Note: the PDK is modified. The flow below ran on IHP SG13G2 with a modified .lib file, in which the cells' delays, pin capacitances and power were randomly rescaled. The results are therefore not those of the original IHP SG13G2. The other PDK files (.lef, .gds, wire RC) are unchanged.

--- src/rtl/ch_inst_sequencer_pkg.sv ---
// Shared types and instruction encodings for the channel instruction sequencer.
// Instruction vectors are one-hot; bit order matches the six instruction outputs.
package ch_inst_sequencer_pkg;

   typedef enum logic [3:0] {
      IDLE       = 4'd0,
      ST_PULSE   = 4'd1,
      GAP1       = 4'd2,
      MODE_PULSE = 4'd3,
      GAP2       = 4'd4,
      ARMED      = 4'd5,
      STOP_WAIT  = 4'd6,
      SP_PULSE   = 4'd7,
      GAP3       = 4'd8,
      STOPPED    = 4'd9,
      RO_PULSE   = 4'd10,
      READOUT    = 4'd11
   } ctrl_state_t;

   typedef enum logic [1:0] {
      CMD_NOP     = 2'd0,
      CMD_START   = 2'd1,
      CMD_STOP    = 2'd2,
      CMD_READOUT = 2'd3
   } cmd_t;

   typedef enum logic [1:0] {
      MODE_NONE    = 2'd0,
      MODE_SAMPLE1 = 2'd1,
      MODE_SAMPLE2 = 2'd2,
      MODE_SAMPLE4 = 2'd3
   } mode_t;

   localparam int unsigned NumInst = 6;
   typedef logic [NumInst-1:0] inst_vec_t;

   localparam int unsigned IdxStart   = 0;
   localparam int unsigned IdxStart1  = 1;
   localparam int unsigned IdxStart2  = 2;
   localparam int unsigned IdxStart4  = 3;
   localparam int unsigned IdxStop    = 4;
   localparam int unsigned IdxReadout = 5;

   localparam inst_vec_t InstNone    = 6'b000000;
   localparam inst_vec_t InstStart   = 6'b000001;
   localparam inst_vec_t InstStart1  = 6'b000010;
   localparam inst_vec_t InstStart2  = 6'b000100;
   localparam inst_vec_t InstStart4  = 6'b001000;
   localparam inst_vec_t InstStop    = 6'b010000;
   localparam inst_vec_t InstReadout = 6'b100000;

   function automatic inst_vec_t mode_inst(mode_t mode);
      inst_vec_t v;
      case (mode)
         MODE_SAMPLE1: v = InstStart1;
         MODE_SAMPLE2: v = InstStart2;
         MODE_SAMPLE4: v = InstStart4;
         default:      v = InstNone;
      endcase
      return v;
   endfunction

   function automatic logic mode_valid(mode_t mode);
      return mode != MODE_NONE;
   endfunction

   function automatic logic state_ready(ctrl_state_t s);
      return s inside {IDLE, ARMED, STOP_WAIT, STOPPED};
   endfunction

endpackage

--- src/rtl/ch_inst_sequencer_sync_2ff.sv ---
// Generic two-flop synchronizer for asynchronous level inputs.
// Resets to zero asynchronously so a stale request never survives reset.
module ch_inst_sequencer_sync_2ff #(
   parameter int unsigned Width = 1
) (
   input  logic             clk,
   input  logic             RSTB,
   input  logic [Width-1:0] d,
   output logic [Width-1:0] q
);

   logic [Width-1:0] meta_q;
   logic [Width-1:0] sync_q;

   always_ff @(posedge clk or negedge RSTB) begin
      if (!RSTB) begin
         meta_q <= '0;
         sync_q <= '0;
      end else begin
         meta_q <= d;
         sync_q <= meta_q;
      end
   end

   assign q = sync_q;

endmodule

--- src/rtl/ch_inst_sequencer.sv ---
// Host command sequencer producing flop-driven, mutually exclusive instruction pulses
// for the channel state machines, with delayed auto-stop and trigger-count capture.
module ch_inst_sequencer
   import ch_inst_sequencer_pkg::*;
#(
   parameter int unsigned NUM_CH  = 8,
   parameter int unsigned PULSE_W = 4,
   parameter int unsigned GAP_W   = 2,
   parameter int unsigned DLY_W   = 8
) (
   input  logic                clk,
   input  logic                RSTB,
   input  logic                cmd_valid,
   output logic                cmd_ready,
   input  logic [1:0]          cmd,
   input  logic [1:0]          cmd_mode,
   input  logic                auto_stop,
   input  logic [DLY_W-1:0]    stop_delay,
   input  logic                STOP_REQUEST,
   input  logic [3*NUM_CH-1:0] trig_cnt_flat,
   input  logic                readout_done,
   output logic                INST_START,
   output logic                start1,
   output logic                start2,
   output logic                start4,
   output logic                INST_STOP,
   output logic                INST_READOUT,
   output logic [2:0]          events_max,
   output logic                events_valid,
   output logic [3:0]          seq_state,
   output logic                cmd_err
);

   localparam int unsigned TimeCntW = $clog2(PULSE_W + GAP_W) + 1;
   localparam int unsigned CntW     = (DLY_W > TimeCntW) ? DLY_W : TimeCntW;

   typedef logic [CntW-1:0] cnt_t;

   localparam cnt_t PulseLast = cnt_t'(PULSE_W - 1);
   localparam cnt_t GapLast   = cnt_t'(GAP_W - 1);
   localparam cnt_t CntOne    = cnt_t'(1);

   ctrl_state_t state_q;
   cnt_t        cnt_q;
   mode_t       mode_q;
   inst_vec_t   inst_q;
   logic [2:0]  events_max_q;
   logic        events_valid_q;
   logic        cmd_err_q;
   logic        done_q;

   logic        stop_sync;
   logic        accept;
   cmd_t        cmd_c;
   mode_t       mode_c;
   logic [2:0]  trig_max;

   ch_inst_sequencer_sync_2ff #(
      .Width (1)
   ) u_stop_sync (
      .clk  (clk),
      .RSTB (RSTB),
      .d    (STOP_REQUEST),
      .q    (stop_sync)
   );

   assign cmd_c     = cmd_t'(cmd);
   assign mode_c    = mode_t'(cmd_mode);
   assign cmd_ready = state_ready(state_q);
   assign accept    = cmd_valid && cmd_ready;

   always_comb begin
      trig_max = '0;
      for (int i = 0; i < NUM_CH; i++) begin
         if (trig_cnt_flat[3*i +: 3] > trig_max) begin
            trig_max = trig_cnt_flat[3*i +: 3];
         end
      end
   end

   // One counter times every pulse and gap; STOP_WAIT reuses it for the stop delay.
   always_ff @(posedge clk or negedge RSTB) begin
      if (!RSTB) begin
         state_q        <= IDLE;
         cnt_q          <= '0;
         mode_q         <= MODE_NONE;
         inst_q         <= InstNone;
         events_max_q   <= '0;
         events_valid_q <= 1'b0;
         cmd_err_q      <= 1'b0;
         done_q         <= 1'b0;
      end else begin
         cmd_err_q <= 1'b0;
         unique case (state_q)
            IDLE: begin
               if (accept) begin
                  if (cmd_c == CMD_START && mode_valid(mode_c)) begin
                     state_q <= ST_PULSE;
                     inst_q  <= InstStart;
                     cnt_q   <= PulseLast;
                     mode_q  <= mode_c;
                  end else if (cmd_c != CMD_NOP) begin
                     cmd_err_q <= 1'b1;
                  end
               end
            end
            ST_PULSE: begin
               if (cnt_q == '0) begin
                  state_q <= GAP1;
                  inst_q  <= InstNone;
                  cnt_q   <= GapLast;
               end else begin
                  cnt_q <= cnt_q - CntOne;
               end
            end
            GAP1: begin
               if (cnt_q == '0) begin
                  state_q <= MODE_PULSE;
                  inst_q  <= mode_inst(mode_q);
                  cnt_q   <= PulseLast;
               end else begin
                  cnt_q <= cnt_q - CntOne;
               end
            end
            MODE_PULSE: begin
               if (cnt_q == '0) begin
                  state_q <= GAP2;
                  inst_q  <= InstNone;
                  cnt_q   <= GapLast;
               end else begin
                  cnt_q <= cnt_q - CntOne;
               end
            end
            GAP2: begin
               if (cnt_q == '0) begin
                  state_q <= ARMED;
               end else begin
                  cnt_q <= cnt_q - CntOne;
               end
            end
            ARMED: begin
               // An explicit STOP takes priority over a simultaneous auto-stop.
               if (accept && cmd_c == CMD_STOP) begin
                  state_q <= SP_PULSE;
                  inst_q  <= InstStop;
                  cnt_q   <= PulseLast;
               end else if (accept && cmd_c != CMD_NOP) begin
                  cmd_err_q <= 1'b1;
               end else if (auto_stop && stop_sync) begin
                  if (stop_delay == '0) begin
                     state_q <= SP_PULSE;
                     inst_q  <= InstStop;
                     cnt_q   <= PulseLast;
                  end else begin
                     state_q <= STOP_WAIT;
                     cnt_q   <= cnt_t'(stop_delay);
                  end
               end
            end
            STOP_WAIT: begin
               if ((accept && cmd_c == CMD_STOP) || cnt_q == CntOne) begin
                  state_q <= SP_PULSE;
                  inst_q  <= InstStop;
                  cnt_q   <= PulseLast;
               end else begin
                  cnt_q <= cnt_q - CntOne;
               end
               if (accept && cmd_c != CMD_NOP && cmd_c != CMD_STOP) begin
                  cmd_err_q <= 1'b1;
               end
            end
            SP_PULSE: begin
               if (cnt_q == '0) begin
                  state_q <= GAP3;
                  inst_q  <= InstNone;
                  cnt_q   <= GapLast;
               end else begin
                  cnt_q <= cnt_q - CntOne;
               end
            end
            GAP3: begin
               if (cnt_q == '0) begin
                  state_q        <= STOPPED;
                  events_max_q   <= trig_max;
                  events_valid_q <= 1'b1;
               end else begin
                  cnt_q <= cnt_q - CntOne;
               end
            end
            STOPPED: begin
               if (accept) begin
                  if (cmd_c == CMD_READOUT) begin
                     state_q <= RO_PULSE;
                     inst_q  <= InstReadout;
                     cnt_q   <= PulseLast;
                  end else if (cmd_c == CMD_START && mode_valid(mode_c)) begin
                     state_q        <= ST_PULSE;
                     inst_q         <= InstStart;
                     cnt_q          <= PulseLast;
                     mode_q         <= mode_c;
                     events_valid_q <= 1'b0;
                  end else if (cmd_c != CMD_NOP) begin
                     cmd_err_q <= 1'b1;
                  end
               end
            end
            RO_PULSE: begin
               if (cnt_q == '0) begin
                  state_q <= READOUT;
                  inst_q  <= InstNone;
                  cnt_q   <= GapLast;
                  done_q  <= 1'b0;
               end else begin
                  cnt_q <= cnt_q - CntOne;
               end
            end
            READOUT: begin
               // A done seen early is held so the post-readout gap is still honoured.
               if (cnt_q != '0) begin
                  cnt_q <= cnt_q - CntOne;
               end
               if ((done_q || readout_done) && cnt_q == '0) begin
                  state_q        <= IDLE;
                  events_valid_q <= 1'b0;
                  done_q         <= 1'b0;
               end else if (readout_done) begin
                  done_q <= 1'b1;
               end
            end
            default: begin
               state_q <= IDLE;
               inst_q  <= InstNone;
               cnt_q   <= '0;
            end
         endcase
      end
   end

   assign INST_START   = inst_q[IdxStart];
   assign start1       = inst_q[IdxStart1];
   assign start2       = inst_q[IdxStart2];
   assign start4       = inst_q[IdxStart4];
   assign INST_STOP    = inst_q[IdxStop];
   assign INST_READOUT = inst_q[IdxReadout];
   assign events_max   = events_max_q;
   assign events_valid = events_valid_q;
   assign seq_state    = state_q;
   assign cmd_err      = cmd_err_q;

endmodule

--- config.mk ---
export PLATFORM = ihp-sg13g2
export DESIGN_NAME = ch_inst_sequencer
export DESIGN_NICKNAME = d
export VERILOG_FILES = /design/src/rtl/ch_inst_sequencer_pkg.sv /design/src/rtl/ch_inst_sequencer_sync_2ff.sv /design/src/rtl/ch_inst_sequencer.sv
export SDC_FILE = /design/constraint.sdc
export NUM_CORES = 1
export LEC_CHECK = 0
export CORE_MARGIN = 18
export CORE_UTILIZATION = 65
export DETAILED_ROUTE_END_ITERATION = 8
export DONT_BUFFER_PORTS = 1
export LIB_FILES = /design/modified/sg13g2_stdcell_typ_1p20V_25C.lib
export PLACE_DENSITY = 0.83
export SLEW_MARGIN = 5
export SYNTH_ARGS = -nofsm -noshare
export SYNTH_HDL_FRONTEND = slang
export SYNTH_SLANG_ARGS = --single-unit
--- constraint.sdc ---
create_clock -name clk -period 1.2 [get_ports clk]
set_input_delay 0.18 -clock clk [delete_from_list [all_inputs] [get_ports clk]]
set_output_delay 0.18 -clock clk [all_outputs]
set_load 0.01 [all_outputs]
--- ihp-sg13g2_excerpts/config.mk ---
# Excerpt of ihp-sg13g2/config.mk
# A value set with ?= is a default, which the design's own settings replace.
export DONT_USE_CELLS += \
sg13g2_lgcp_1 \
sg13g2_sighold \
sg13g2_slgcp_1 \
sg13g2_dfrbp_2
export MIN_ROUTING_LAYER    ?= Metal2
export MAX_ROUTING_LAYER    ?= Metal5
--- ihp-sg13g2_excerpts/tech.lef ---
# Excerpt of ihp-sg13g2/lef/sg13g2_tech.lef
LAYER Metal2
  TYPE ROUTING ;
  DIRECTION VERTICAL ;
  PITCH 0.48 ;
  WIDTH 0.20 ;
END Metal2
LAYER Metal3
  TYPE ROUTING ;
  DIRECTION HORIZONTAL ;
  PITCH 0.42 ;
  WIDTH 0.20 ;
END Metal3
LAYER Metal4
  TYPE ROUTING ;
  DIRECTION VERTICAL ;
  PITCH 0.48 ;
  WIDTH 0.20 ;
END Metal4
LAYER Metal5
  TYPE ROUTING ;
  DIRECTION HORIZONTAL ;
  PITCH 0.42 ;
  WIDTH 0.20 ;
END Metal5
# Excerpt of ihp-sg13g2/lef/sg13g2_stdcell.lef
SITE CoreSite
  CLASS CORE ;
  SIZE 0.48 BY 3.78 ;
END CoreSite
--- ihp-sg13g2_excerpts/setRC.tcl ---
# Excerpt of ihp-sg13g2/setRC.tcl
# kohm/um and pF/um, for estimates until the routed wires are extracted.
set_layer_rc -layer Metal2 -resistance 2.53519E-03 -capacitance 1.69121E-04
set_layer_rc -layer Metal3 -resistance 1.54329E-03 -capacitance 1.82832E-04
set_layer_rc -layer Metal4 -resistance 6.31424E-04 -capacitance 1.66454E-04
set_layer_rc -layer Metal5 -resistance 6.84051E-04 -capacitance 8.57431E-05
set_wire_rc -signal -resistance 2.07259E-03 -capacitance 1.73072E-04
set_wire_rc -clock -resistance 2.48603E-03 -capacitance 1.44812E-04
--- ihp-sg13g2_excerpts/modified/cells.lib ---
/* modified .lib (not the original values) */
/* Excerpt of the modified library that the flow read. Cells: for some kinds of gate, the type with
   the most total area after synthesis. Some cells of the worst setup path after layout are
   included. Delay tables are given for some arcs of that path, cut to the rows and columns near its
   slews and loads. Of an arc's conditions, only those that set its delay on the path are kept.
   Further tables are examples, with their first few index points only. Everything else is left out.
   */
/* /design/modified/sg13g2_stdcell_typ_1p20V_25C.lib (modified) */
library (sg13g2_stdcell_typ_1p20V_25C) {
  delay_model : table_lookup;
  capacitive_load_unit (1,pf);
  leakage_power_unit : "1pW";
  time_unit : "1ns";
  voltage_unit : "1V";
  nom_voltage : 1.2;
  power_lut_template (POWER_7x7ds1) {
    variable_1 : input_transition_time;
    variable_2 : total_output_net_capacitance;
  }
  lu_table_template (TIMING_DELAY_7x7ds1) {
    variable_1 : input_net_transition;
    variable_2 : total_output_net_capacitance;
  }
  power_lut_template (passive_POWER_7x1ds1) {
    variable_1 : input_transition_time;
  }
  cell (sg13g2_a21oi_1) {
    area : 9.072;
    cell_leakage_power : 98.4502;
    pin (Y) {
      direction : "output";
      function : "!((A1*A2)+B1)";
    }
    pin (A1) {
      direction : "input";
      capacitance : 0.00286322;
    }
    pin (A2) {
      direction : "input";
      capacitance : 0.00289702;
    }
    pin (B1) {
      direction : "input";
      capacitance : 0.00273438;
    }
  }
  cell (sg13g2_a221oi_1) {
    area : 14.5152;
    pin (Y) {
      direction : "output";
      function : "!((A1*A2)+(B1*B2)+C1)";
      timing () {
        related_pin : "A2";
        timing_sense : negative_unate;
        timing_type : combinational;
        when : "(A1 * B1 * !B2 * !C1)";
        cell_rise (TIMING_DELAY_7x7ds1) {
          index_1 ("0.0186, 0.0966, 0.174");
          index_2 ("0.001, 0.0234");
          values ( \
            "0.0854071, 0.229161", \
            "0.107199, 0.251858", \
            "0.122004, 0.26872" \
          );
        }
      }
    }
    pin (A1) {
      direction : "input";
      capacitance : 0.00281822;
    }
    pin (A2) {
      direction : "input";
      capacitance : 0.00285235;
    }
    pin (B1) {
      direction : "input";
      capacitance : 0.0027783;
    }
    pin (B2) {
      direction : "input";
      capacitance : 0.00286956;
    }
    pin (C1) {
      direction : "input";
      capacitance : 0.0027131;
    }
  }
  cell (sg13g2_and2_1) {
    area : 9.072;
    cell_leakage_power : 104.584;
    pin (X) {
      direction : "output";
      function : "(A*B)";
      timing () {
        related_pin : "A";
        timing_sense : positive_unate;
        timing_type : combinational;
        cell_rise (TIMING_DELAY_7x7ds1) {
          index_1 ("0.0186, 0.0966, 0.174");
          index_2 ("0.001, 0.0234");
          values ( \
            "0.0391155, 0.0796984", \
            "0.0581074, 0.0992645", \
            "0.0705705, 0.112215" \
          );
        }
      }
    }
    pin (A) {
      direction : "input";
      capacitance : 0.00266969;
    }
    pin (B) {
      direction : "input";
      capacitance : 0.00266293;
    }
  }
  cell (sg13g2_buf_1) {
    area : 7.2576;
    cell_leakage_power : 152.237;
    pin (X) {
      direction : "output";
      function : "A";
      timing () {
        related_pin : "A";
        timing_sense : positive_unate;
        timing_type : combinational;
        cell_fall (TIMING_DELAY_7x7ds1) {
          index_1 ("0.0186, 0.0966, 0.174");
          index_2 ("0.001, 0.0234, 0.039");
          values ( \
            "0.0574411, 0.117601, 0.155624", \
            "0.0931746, 0.154928, 0.193023", \
            "0.114909, 0.178176, 0.216389" \
          );
        }
      }
    }
    pin (A) {
      direction : "input";
      capacitance : 0.00194652;
    }
  }
  cell (sg13g2_dfrbpq_1) {
    area : 48.9888;
    cell_leakage_power : 433.939;
    pin (Q) {
      direction : "output";
      function : "IQ";
      timing () {
        related_pin : "CLK";
        timing_sense : non_unate;
        timing_type : rising_edge;
        cell_rise (TIMING_DELAY_7x7ds1) {
          index_1 ("0.0186, 0.0966, 0.174");
          index_2 ("0.0234, 0.039");
          values ( \
            "0.17946, 0.214546", \
            "0.210359, 0.245539", \
            "0.231053, 0.266224" \
          );
        }
      }
    }
    pin (CLK) {
      direction : "input";
      capacitance : 0.00191108;
      internal_power () {
        rise_power (passive_POWER_7x1ds1) {
          index_1 ("0.0186, 0.0966, 0.174");
          values ( \
            "0.00740136, 0.00714254, 0.00716022" \
          );
        }
      }
    }
    pin (D) {
      direction : "input";
      capacitance : 0.000979538;
    }
    pin (RESET_B) {
      direction : "input";
      capacitance : 0.0035098;
    }
    ff (IQ,IQN) {
      clear : "RESET_B'";
      clocked_on : "CLK";
      next_state : "D";
    }
  }
  cell (sg13g2_inv_1) {
    area : 5.4432;
    cell_leakage_power : 98.915;
    pin (Y) {
      direction : "output";
      function : "!(A)";
      timing () {
        related_pin : "A";
        timing_sense : negative_unate;
        timing_type : combinational;
        cell_rise (TIMING_DELAY_7x7ds1) {
          index_1 ("0.0186, 0.0966, 0.174");
          index_2 ("0.001, 0.0234");
          values ( \
            "0.0141896, 0.0585789", \
            "0.027485, 0.0878915", \
            "0.0341269, 0.111111" \
          );
        }
      }
    }
    pin (A) {
      direction : "input";
      capacitance : 0.00235131;
    }
  }
  cell (sg13g2_mux2_1) {
    area : 18.144;
    cell_leakage_power : 344.875;
    pin (X) {
      direction : "output";
      function : "(!S*A0)+(S*A1)";
      timing () {
        related_pin : "A0";
        timing_sense : positive_unate;
        timing_type : combinational;
        cell_rise (TIMING_DELAY_7x7ds1) {
          index_1 ("0.0186, 0.0966, 0.174");
          index_2 ("0.001, 0.0234");
          values ( \
            "0.06221, 0.117818", \
            "0.0901744, 0.146045", \
            "0.109204, 0.165778" \
          );
        }
      }
    }
    pin (A0) {
      direction : "input";
      capacitance : 0.00272494;
    }
    pin (A1) {
      direction : "input";
      capacitance : 0.00282692;
    }
    pin (S) {
      direction : "input";
      capacitance : 0.0049493;
    }
  }
  cell (sg13g2_nand2_1) {
    area : 7.2576;
    cell_leakage_power : 126.743;
    pin (Y) {
      direction : "output";
      function : "!(A*B)";
      internal_power () {
        related_pin : "B";
        rise_power (POWER_7x7ds1) {
          index_1 ("0.0186, 0.0966, 0.174");
          index_2 ("0.001, 0.0234");
          values ( \
            "0.0012468, 0.0013411", \
            "0.00114929, 0.00125409", \
            "0.00122365, 0.00121467" \
          );
        }
      }
    }
    pin (A) {
      direction : "input";
      capacitance : 0.0031168;
    }
    pin (B) {
      direction : "input";
      capacitance : 0.00321637;
    }
  }
  cell (sg13g2_nand3_1) {
    area : 9.072;
    pin (Y) {
      direction : "output";
      function : "!(A*B*C)";
      timing () {
        related_pin : "B";
        timing_sense : negative_unate;
        timing_type : combinational;
        cell_fall (TIMING_DELAY_7x7ds1) {
          index_1 ("0.174, 0.3294, 0.6408");
          index_2 ("0.001, 0.0234");
          values ( \
            "0.0578621, 0.152767", \
            "0.0717252, 0.185116", \
            "0.0909348, 0.237413" \
          );
        }
      }
    }
    pin (A) {
      direction : "input";
      capacitance : 0.00311015;
    }
    pin (B) {
      direction : "input";
      capacitance : 0.00325025;
    }
    pin (C) {
      direction : "input";
      capacitance : 0.0032175;
    }
  }
  cell (sg13g2_nand3b_1) {
    area : 12.7008;
    pin (Y) {
      direction : "output";
      function : "!(!A_N*B*C)";
      timing () {
        related_pin : "A_N";
        timing_sense : positive_unate;
        timing_type : combinational;
        cell_fall (TIMING_DELAY_7x7ds1) {
          index_1 ("0.0966, 0.174");
          index_2 ("0.001, 0.0234, 0.039");
          values ( \
            "0.0646254, 0.147382, 0.203535", \
            "0.0762792, 0.15908, 0.215346" \
          );
        }
      }
    }
    pin (A_N) {
      direction : "input";
      capacitance : 0.00240036;
    }
    pin (B) {
      direction : "input";
      capacitance : 0.00321094;
    }
    pin (C) {
      direction : "input";
      capacitance : 0.00322903;
    }
  }
  cell (sg13g2_nor2_1) {
    area : 7.2576;
    cell_leakage_power : 119.41;
    pin (Y) {
      direction : "output";
      function : "!(A+B)";
      timing () {
        related_pin : "A";
        timing_sense : negative_unate;
        timing_type : combinational;
        cell_rise (TIMING_DELAY_7x7ds1) {
          index_1 ("0.0186, 0.0966, 0.174");
          index_2 ("0.001, 0.0234, 0.039");
          values ( \
            "0.0373336, 0.153896, 0.233799", \
            "0.0583934, 0.181596, 0.261768", \
            "0.0698365, 0.205764, 0.286959" \
          );
        }
      }
    }
    pin (A) {
      direction : "input";
      capacitance : 0.00282783;
    }
    pin (B) {
      direction : "input";
      capacitance : 0.00271473;
    }
  }
  cell (sg13g2_o21ai_1) {
    area : 9.072;
    cell_leakage_power : 115.242;
    pin (Y) {
      direction : "output";
      function : "!((A1+A2)*B1)";
      timing () {
        related_pin : "A2";
        timing_sense : negative_unate;
        timing_type : combinational;
        cell_rise (TIMING_DELAY_7x7ds1) {
          index_1 ("0.0186, 0.0966, 0.174");
          index_2 ("0.001, 0.0234");
          values ( \
            "0.0385993, 0.1428", \
            "0.0580123, 0.166315", \
            "0.0716377, 0.189285" \
          );
        }
      }
      internal_power () {
        related_pin : "B1";
        rise_power (POWER_7x7ds1) {
          index_1 ("0.0186, 0.0966");
          index_2 ("0.001, 0.0234, 0.039");
          values ( \
            "0.00115651, 0.00150723, 0.00150202", \
            "0.00105178, 0.00134604, 0.00137266" \
          );
        }
      }
    }
    pin (A1) {
      direction : "input";
      capacitance : 0.00249495;
    }
    pin (A2) {
      direction : "input";
      capacitance : 0.00247204;
    }
    pin (B1) {
      direction : "input";
      capacitance : 0.00237513;
    }
  }
  cell (sg13g2_or2_1) {
    area : 9.072;
    cell_leakage_power : 167.747;
    pin (X) {
      direction : "output";
      function : "(A+B)";
      timing () {
        related_pin : "A";
        timing_sense : positive_unate;
        timing_type : combinational;
        cell_rise (TIMING_DELAY_7x7ds1) {
          index_1 ("0.0186, 0.0966");
          index_2 ("0.001, 0.0234, 0.039");
          values ( \
            "0.0360747, 0.0782982, 0.106095", \
            "0.0598595, 0.102418, 0.130249" \
          );
        }
      }
    }
    pin (A) {
      direction : "input";
      capacitance : 0.00192563;
    }
    pin (B) {
      direction : "input";
      capacitance : 0.00179175;
    }
  }
  cell (sg13g2_xnor2_1) {
    area : 14.5152;
    cell_leakage_power : 204.505;
    pin (Y) {
      direction : "output";
      function : "!(A^B)";
      timing () {
        related_pin : "B";
        timing_sense : positive_unate;
        timing_type : combinational;
        when : "A";
        cell_rise (TIMING_DELAY_7x7ds1) {
          index_1 ("0.0186, 0.0966, 0.174, 0.3294");
          index_2 ("0.001, 0.0234, 0.039");
          values ( \
            "0.0462889, 0.0917293, 0.120839", \
            "0.0682251, 0.11469, 0.14407", \
            "0.0827417, 0.129815, 0.159336", \
            "0.103246, 0.152017, 0.181396" \
          );
        }
      }
    }
    pin (A) {
      direction : "input";
      capacitance : 0.00444121;
    }
    pin (B) {
      direction : "input";
      capacitance : 0.00401976;
    }
  }
}
The following results are with the modified .lib, not the original.
=== Cells and area after synthesis, for the excerpt's cell types ===
{| class="wikitable"
|+ Instances and area
! cell type !! number !! area of all instances (µm²)
|-
| dfrbpq_1 || 28 || 1371.7
|-
| o21ai_1 || 69 || 626.0
|-
| nand2_1 || 41 || 297.6
|-
| a21oi_1 || 32 || 290.3
|-
| nor2_1 || 40 || 290.3
|-
| a221oi_1 || 11 || 159.7
|-
| inv_1 || 28 || 152.4
|-
| and2_1 || 15 || 136.1
|-
| nand3_1 || 12 || 108.9
|-
| or2_1 || 10 || 90.7
|-
| nand3b_1 || 5 || 63.5
|-
| buf_1 || 8 || 58.1
|-
| mux2_1 || 3 || 54.4
|-
| xnor2_1 || 2 || 29.0
|-
| other types (16) || 84 || 939.3
|-
| all cells || 388 || 4667.8
|}

=== Cell delays on the worst setup path of the routed design ===
Loads are pin plus wire capacitance. Wire resistance can move a delay away from a plain table lookup.

* Path type: reg-to-reg
* Clock arrival at the launching flip-flop: 0.2075 ns

{| class="wikitable"
|+ Arc by arc
! cell type !! arc !! transitions !! input wire delay (ns) !! input transition (ns) !! fanout !! load capacitance (pF) !! arc delay (ns)
|-
| dfrbpq_1 || CLK->Q || rise->rise || 0.0000 || 0.0434 || 4 || 0.0328 || 0.2102
|-
| xnor2_1 || B->Y || rise->rise || 0.0004 || 0.1121 || 2 || 0.0077 || 0.0851
|-
| a22oi_1 || B2->Y || rise->fall || 0.0000 || 0.0696 || 4 || 0.0197 || 0.0996
|-
| nand3b_1 || A_N->Y || fall->fall || 0.0003 || 0.1000 || 2 || 0.0080 || 0.0911
|-
| a221oi_1 || A2->Y || fall->rise || 0.0001 || 0.0543 || 3 || 0.0148 || 0.1841
|-
| nand3_1 || B->Y || rise->fall || 0.0001 || 0.1746 || 5 || 0.0189 || 0.1337
|-
| buf_1 || A->X || fall->fall || 0.0004 || 0.1128 || 3 || 0.0115 || 0.1269
|-
| o21ai_1 || A2->Y || fall->rise || 0.0001 || 0.0504 || 1 || 0.0030 || 0.0558
|-
| o21ai_1 || B1->Y || rise->fall || 0.0000 || 0.0459 || 1 || 0.0034 || 0.0321
|}

* Arrival time: 1.2275 ns
* Required time: 1.3185 ns
* Slack: 0.0911 ns

The following results are with the modified .lib, not the original.
==> qor.yml <==
floorplanning:
  initial_core_util_pct: 66.5
  io_pins: 58
  die_w_um: 121
  rows: 22
  die-area_um2: 14600
  coreArea_um2: 7030
  dieHeight_um: 121
  nWellTaps: 0
timing:
  finClkSkew_ns: 0.00927
  slew_headroom_pct: 89.7
  hold_violations: 0
  tns_ns: 0
  fanout_violations: 0
  rsz0062_at_grt: "false"
  fmax_ghz: 0.902
  setup_viol: 0
  tightest_slew_ns: 0.257
  post-route-min-period_ns: 1.11
  slew_viol_final: 0
  finalCritPeriodShare_pct: 92.4
global_route:
  grt_antenna_before_repair: 0
  overflow: 0
  grt_pass1_vias: 2634
  grt_pass1_wl_um: 15400
  grt_use_total_pct: 9.10
  grt_max_degree: 29
routing:
  vias: 2764
  drc: 0
  drt_iter0_drc: 142
  viasPerCell: 6.76
  wl_per_cell_um: 23.8
  ant_nets: 0
  routed_wl_um: 9730
  drtPass1Iterations: 4
cells_and_area:
  fill_cells: 364
  drive_gt1_share_pct: 4.40
  fin_nets: 453
  multi_input_area_um2: 2950
  seqCellArea_um2: 1370
  area_growth_pct: 3.23
  n_antenna_cell: 0
synthesis:
  syn_inst: 388
  synth_seq_cells: 28
  syn-mean-instance-area_um2: 12.0
  synthesis.area_um2: 4670
  synth_cell_type_count: 30
  ys.flop_type: "dfrbpq_1"
  synth_warnings: 1
  yosysSeqAreaShare_pct: 29.4
  synth_nets: 430
job:
  cap_viol_max_count: 0
place:
  hpwl_um: 7810
  port-buffer-count: 0
  gp_congestion: 0.503
setup_path:
  critPathMostFrequentCell: "o21ai_1"
  cp_cell_sequence: "xnor2_1 -> a22oi_1 -> nand3b_1 -> a221oi_1 -> nand3_1 -> buf_1 -> o21ai_1 -> o21ai_1"
  rrSetupSlack_ns: 0.09
  critPathMaxStageDelay_ns: 0.21
  end_kind: "flip-flop"
  cp_slowest_cell: "dfrbpq_1"
  critPathKind: "reg -> reg"
  worst-path-max-fanout: 5
  cp_num_buf_inv: 1
  start_kind: "flip-flop"
  crit_family: "compound AO/OA/AOI/OAI gates"
  required_ns: 1.32
  arrival_ns: 1.23
power_and_ir_drop:
  p_per_area_nw_per_um2: 687
  p_int_mw: 1.80
  peakVddDrop_v: 0.00663
  clock_power_share_pct: 8.2
  seq_power_share_pct: 41.3
  p_leak_nw: 173
  p_switching_mw: 1.51
  power_mw: 3.31
  pwr-share-comb_pct: 50.5
  p_sw_share_pct: 45.5
clock_network:
  clock-sinks: 28
  cts_tree: "done"
  clk_latency_ns: 0.21
  numCtsBuffers: 5
  htreeDepth: 2
  clk_path_buf_depth: 2
  clk_pin_slew_ns: 0.05
  root_buffer: "buf_4"
worst_hold_path:
  min_path_type: "in -> async"
outcome:
  status: "finished clean"
-- synthesized netlist by cell type, types with 3 or more instances --
cell	instances	area, um2
or3_1	5	63.5
inv_1	28	152
buf_1	8	58.1
nand4_1	4	43.5
nand2_1	41	298
nor4_1	4	43.5
mux2_1	3	54.4
a21oi_1	32	290
or2_1	10	90.7
nor2_1	40	290
a22oi_1	16	174
nand3_1	12	109
and2_1	15	136
a221oi_1	11	160
nor2b_1	9	81.6
dfrbpq_1	28	1370
and3_1	3	38.1
buf_2	6	54.4
nor3_1	11	99.8
o21ai_1	69	626
nand2b_1	11	99.8
nand3b_1	5	63.5
a21o_1	5	63.5
buf_4	3	43.5
-- kinds of logic (layout without fill, tap and decap cells) --
family	after synthesis	count (layout)	share of synthesized area (%)
AO/OA/AOI/OAI	133	133	28.1
multiplexers	3	3	1.17
XOR/XNOR	3	3	0.933
buffers and inverters	47	68	7.62
flip-flops	28	28	29.4
AND/OR/NAND/NOR	174	174	32.8
-- power groups by stage --
| stage | logic, mW | registers, mW | clock network [mW] |
|---|---|---|---|
| 2_1_floorplan | 1.21 | 1.33 | 0 |
| 5_1_grt | 1.91 | 1.40 | 0.312 |
| 6_report | 1.67 | 1.37 | 0.270 |
| 3_3_place_gp | 1.55 | 1.37 | 0 |
| 4_1_cts | 1.60 | 1.37 | 0.280 |
| 3_5_place_dp | 1.60 | 1.38 | 0 |
-- stage by stage --
stage	setup WS, ns	area (um2)	hold WS (ns)	cells	utilization [%]
CTS	0.0447	4790	0.0375	407	68.2
global placement	0.0410	4700	0.148	401	66.9
floorplan	0.0848	4670	0.147	388	-
finish	0.0911	4820	0.0410	409	68.6
detailed placement	0.0364	4700	0.157	401	66.9
global route	0.00156	4820	0.0228	409	68.6
-- placed cells by master, fill, tap and decap left out, types with 10 or more instances in the layout --
| cell | instances |
|---|---|
| buf_1 | 28 |
| nand3_1 | 12 |
| inv_1 | 28 |
| or2_1 | 10 |
| nor3_1 | 11 |
| nand2b_1 | 11 |
| and2_1 | 14 |
| o21ai_1 | 69 |
| nor2_1 | 40 |
| a221oi_1 | 11 |
| a21oi_1 | 32 |
| nand2_1 | 41 |
| dfrbpq_1 | 27 |
| a22oi_1 | 16 |
-- sequential cells by signal, indices dropped and copies added (netlist names) --
signal and cells:
events_max 3, u_stop_sync.meta_q 1, inst_q 6, cnt_q 8, cmd_err 1, seq_state 4
u_stop_sync.q 1, done_q 1, events_valid 1, mode_q 2
-- metal layers --
layer   share of wire, %  track usage [%]  routed length [um]
Metal4               4.0                0                 389
Metal3                46             14.9                4440
Metal5             0.093                0                   9
Metal2                50             22.4                4890
-- worst paths after layout --
path,from,to,cells past startpoint
worst max-delay path,seq_state[3],seq_state[3],8
worst min-delay path,RSTB,cnt_q[7],0
worst max register to register,seq_state[3],seq_state[3],8
worst min register to register,u_stop_sync.meta_q,u_stop_sync.q,0
max in group asynchronous,RSTB,inst_q[5],0
min in group clk,stop_delay[6],cnt_q[6],2
-- repair_timing --
action	in CTS	in global routing
setup endpoints to repair	0	15
hold buffers	1	0
hold endpoints to repair	1	0
resized for setup	0	8
setup buffers	0	2
-- area by class of cell --
class                      instances  share of cell area, %
clock buffer                       5                   1.51
inverter                          28                   3.16
multi-input combinational        313                   61.1
sequential                        28                   28.5
timing repair buffer              35                   5.69
Power figures use the tool's default switching activity.
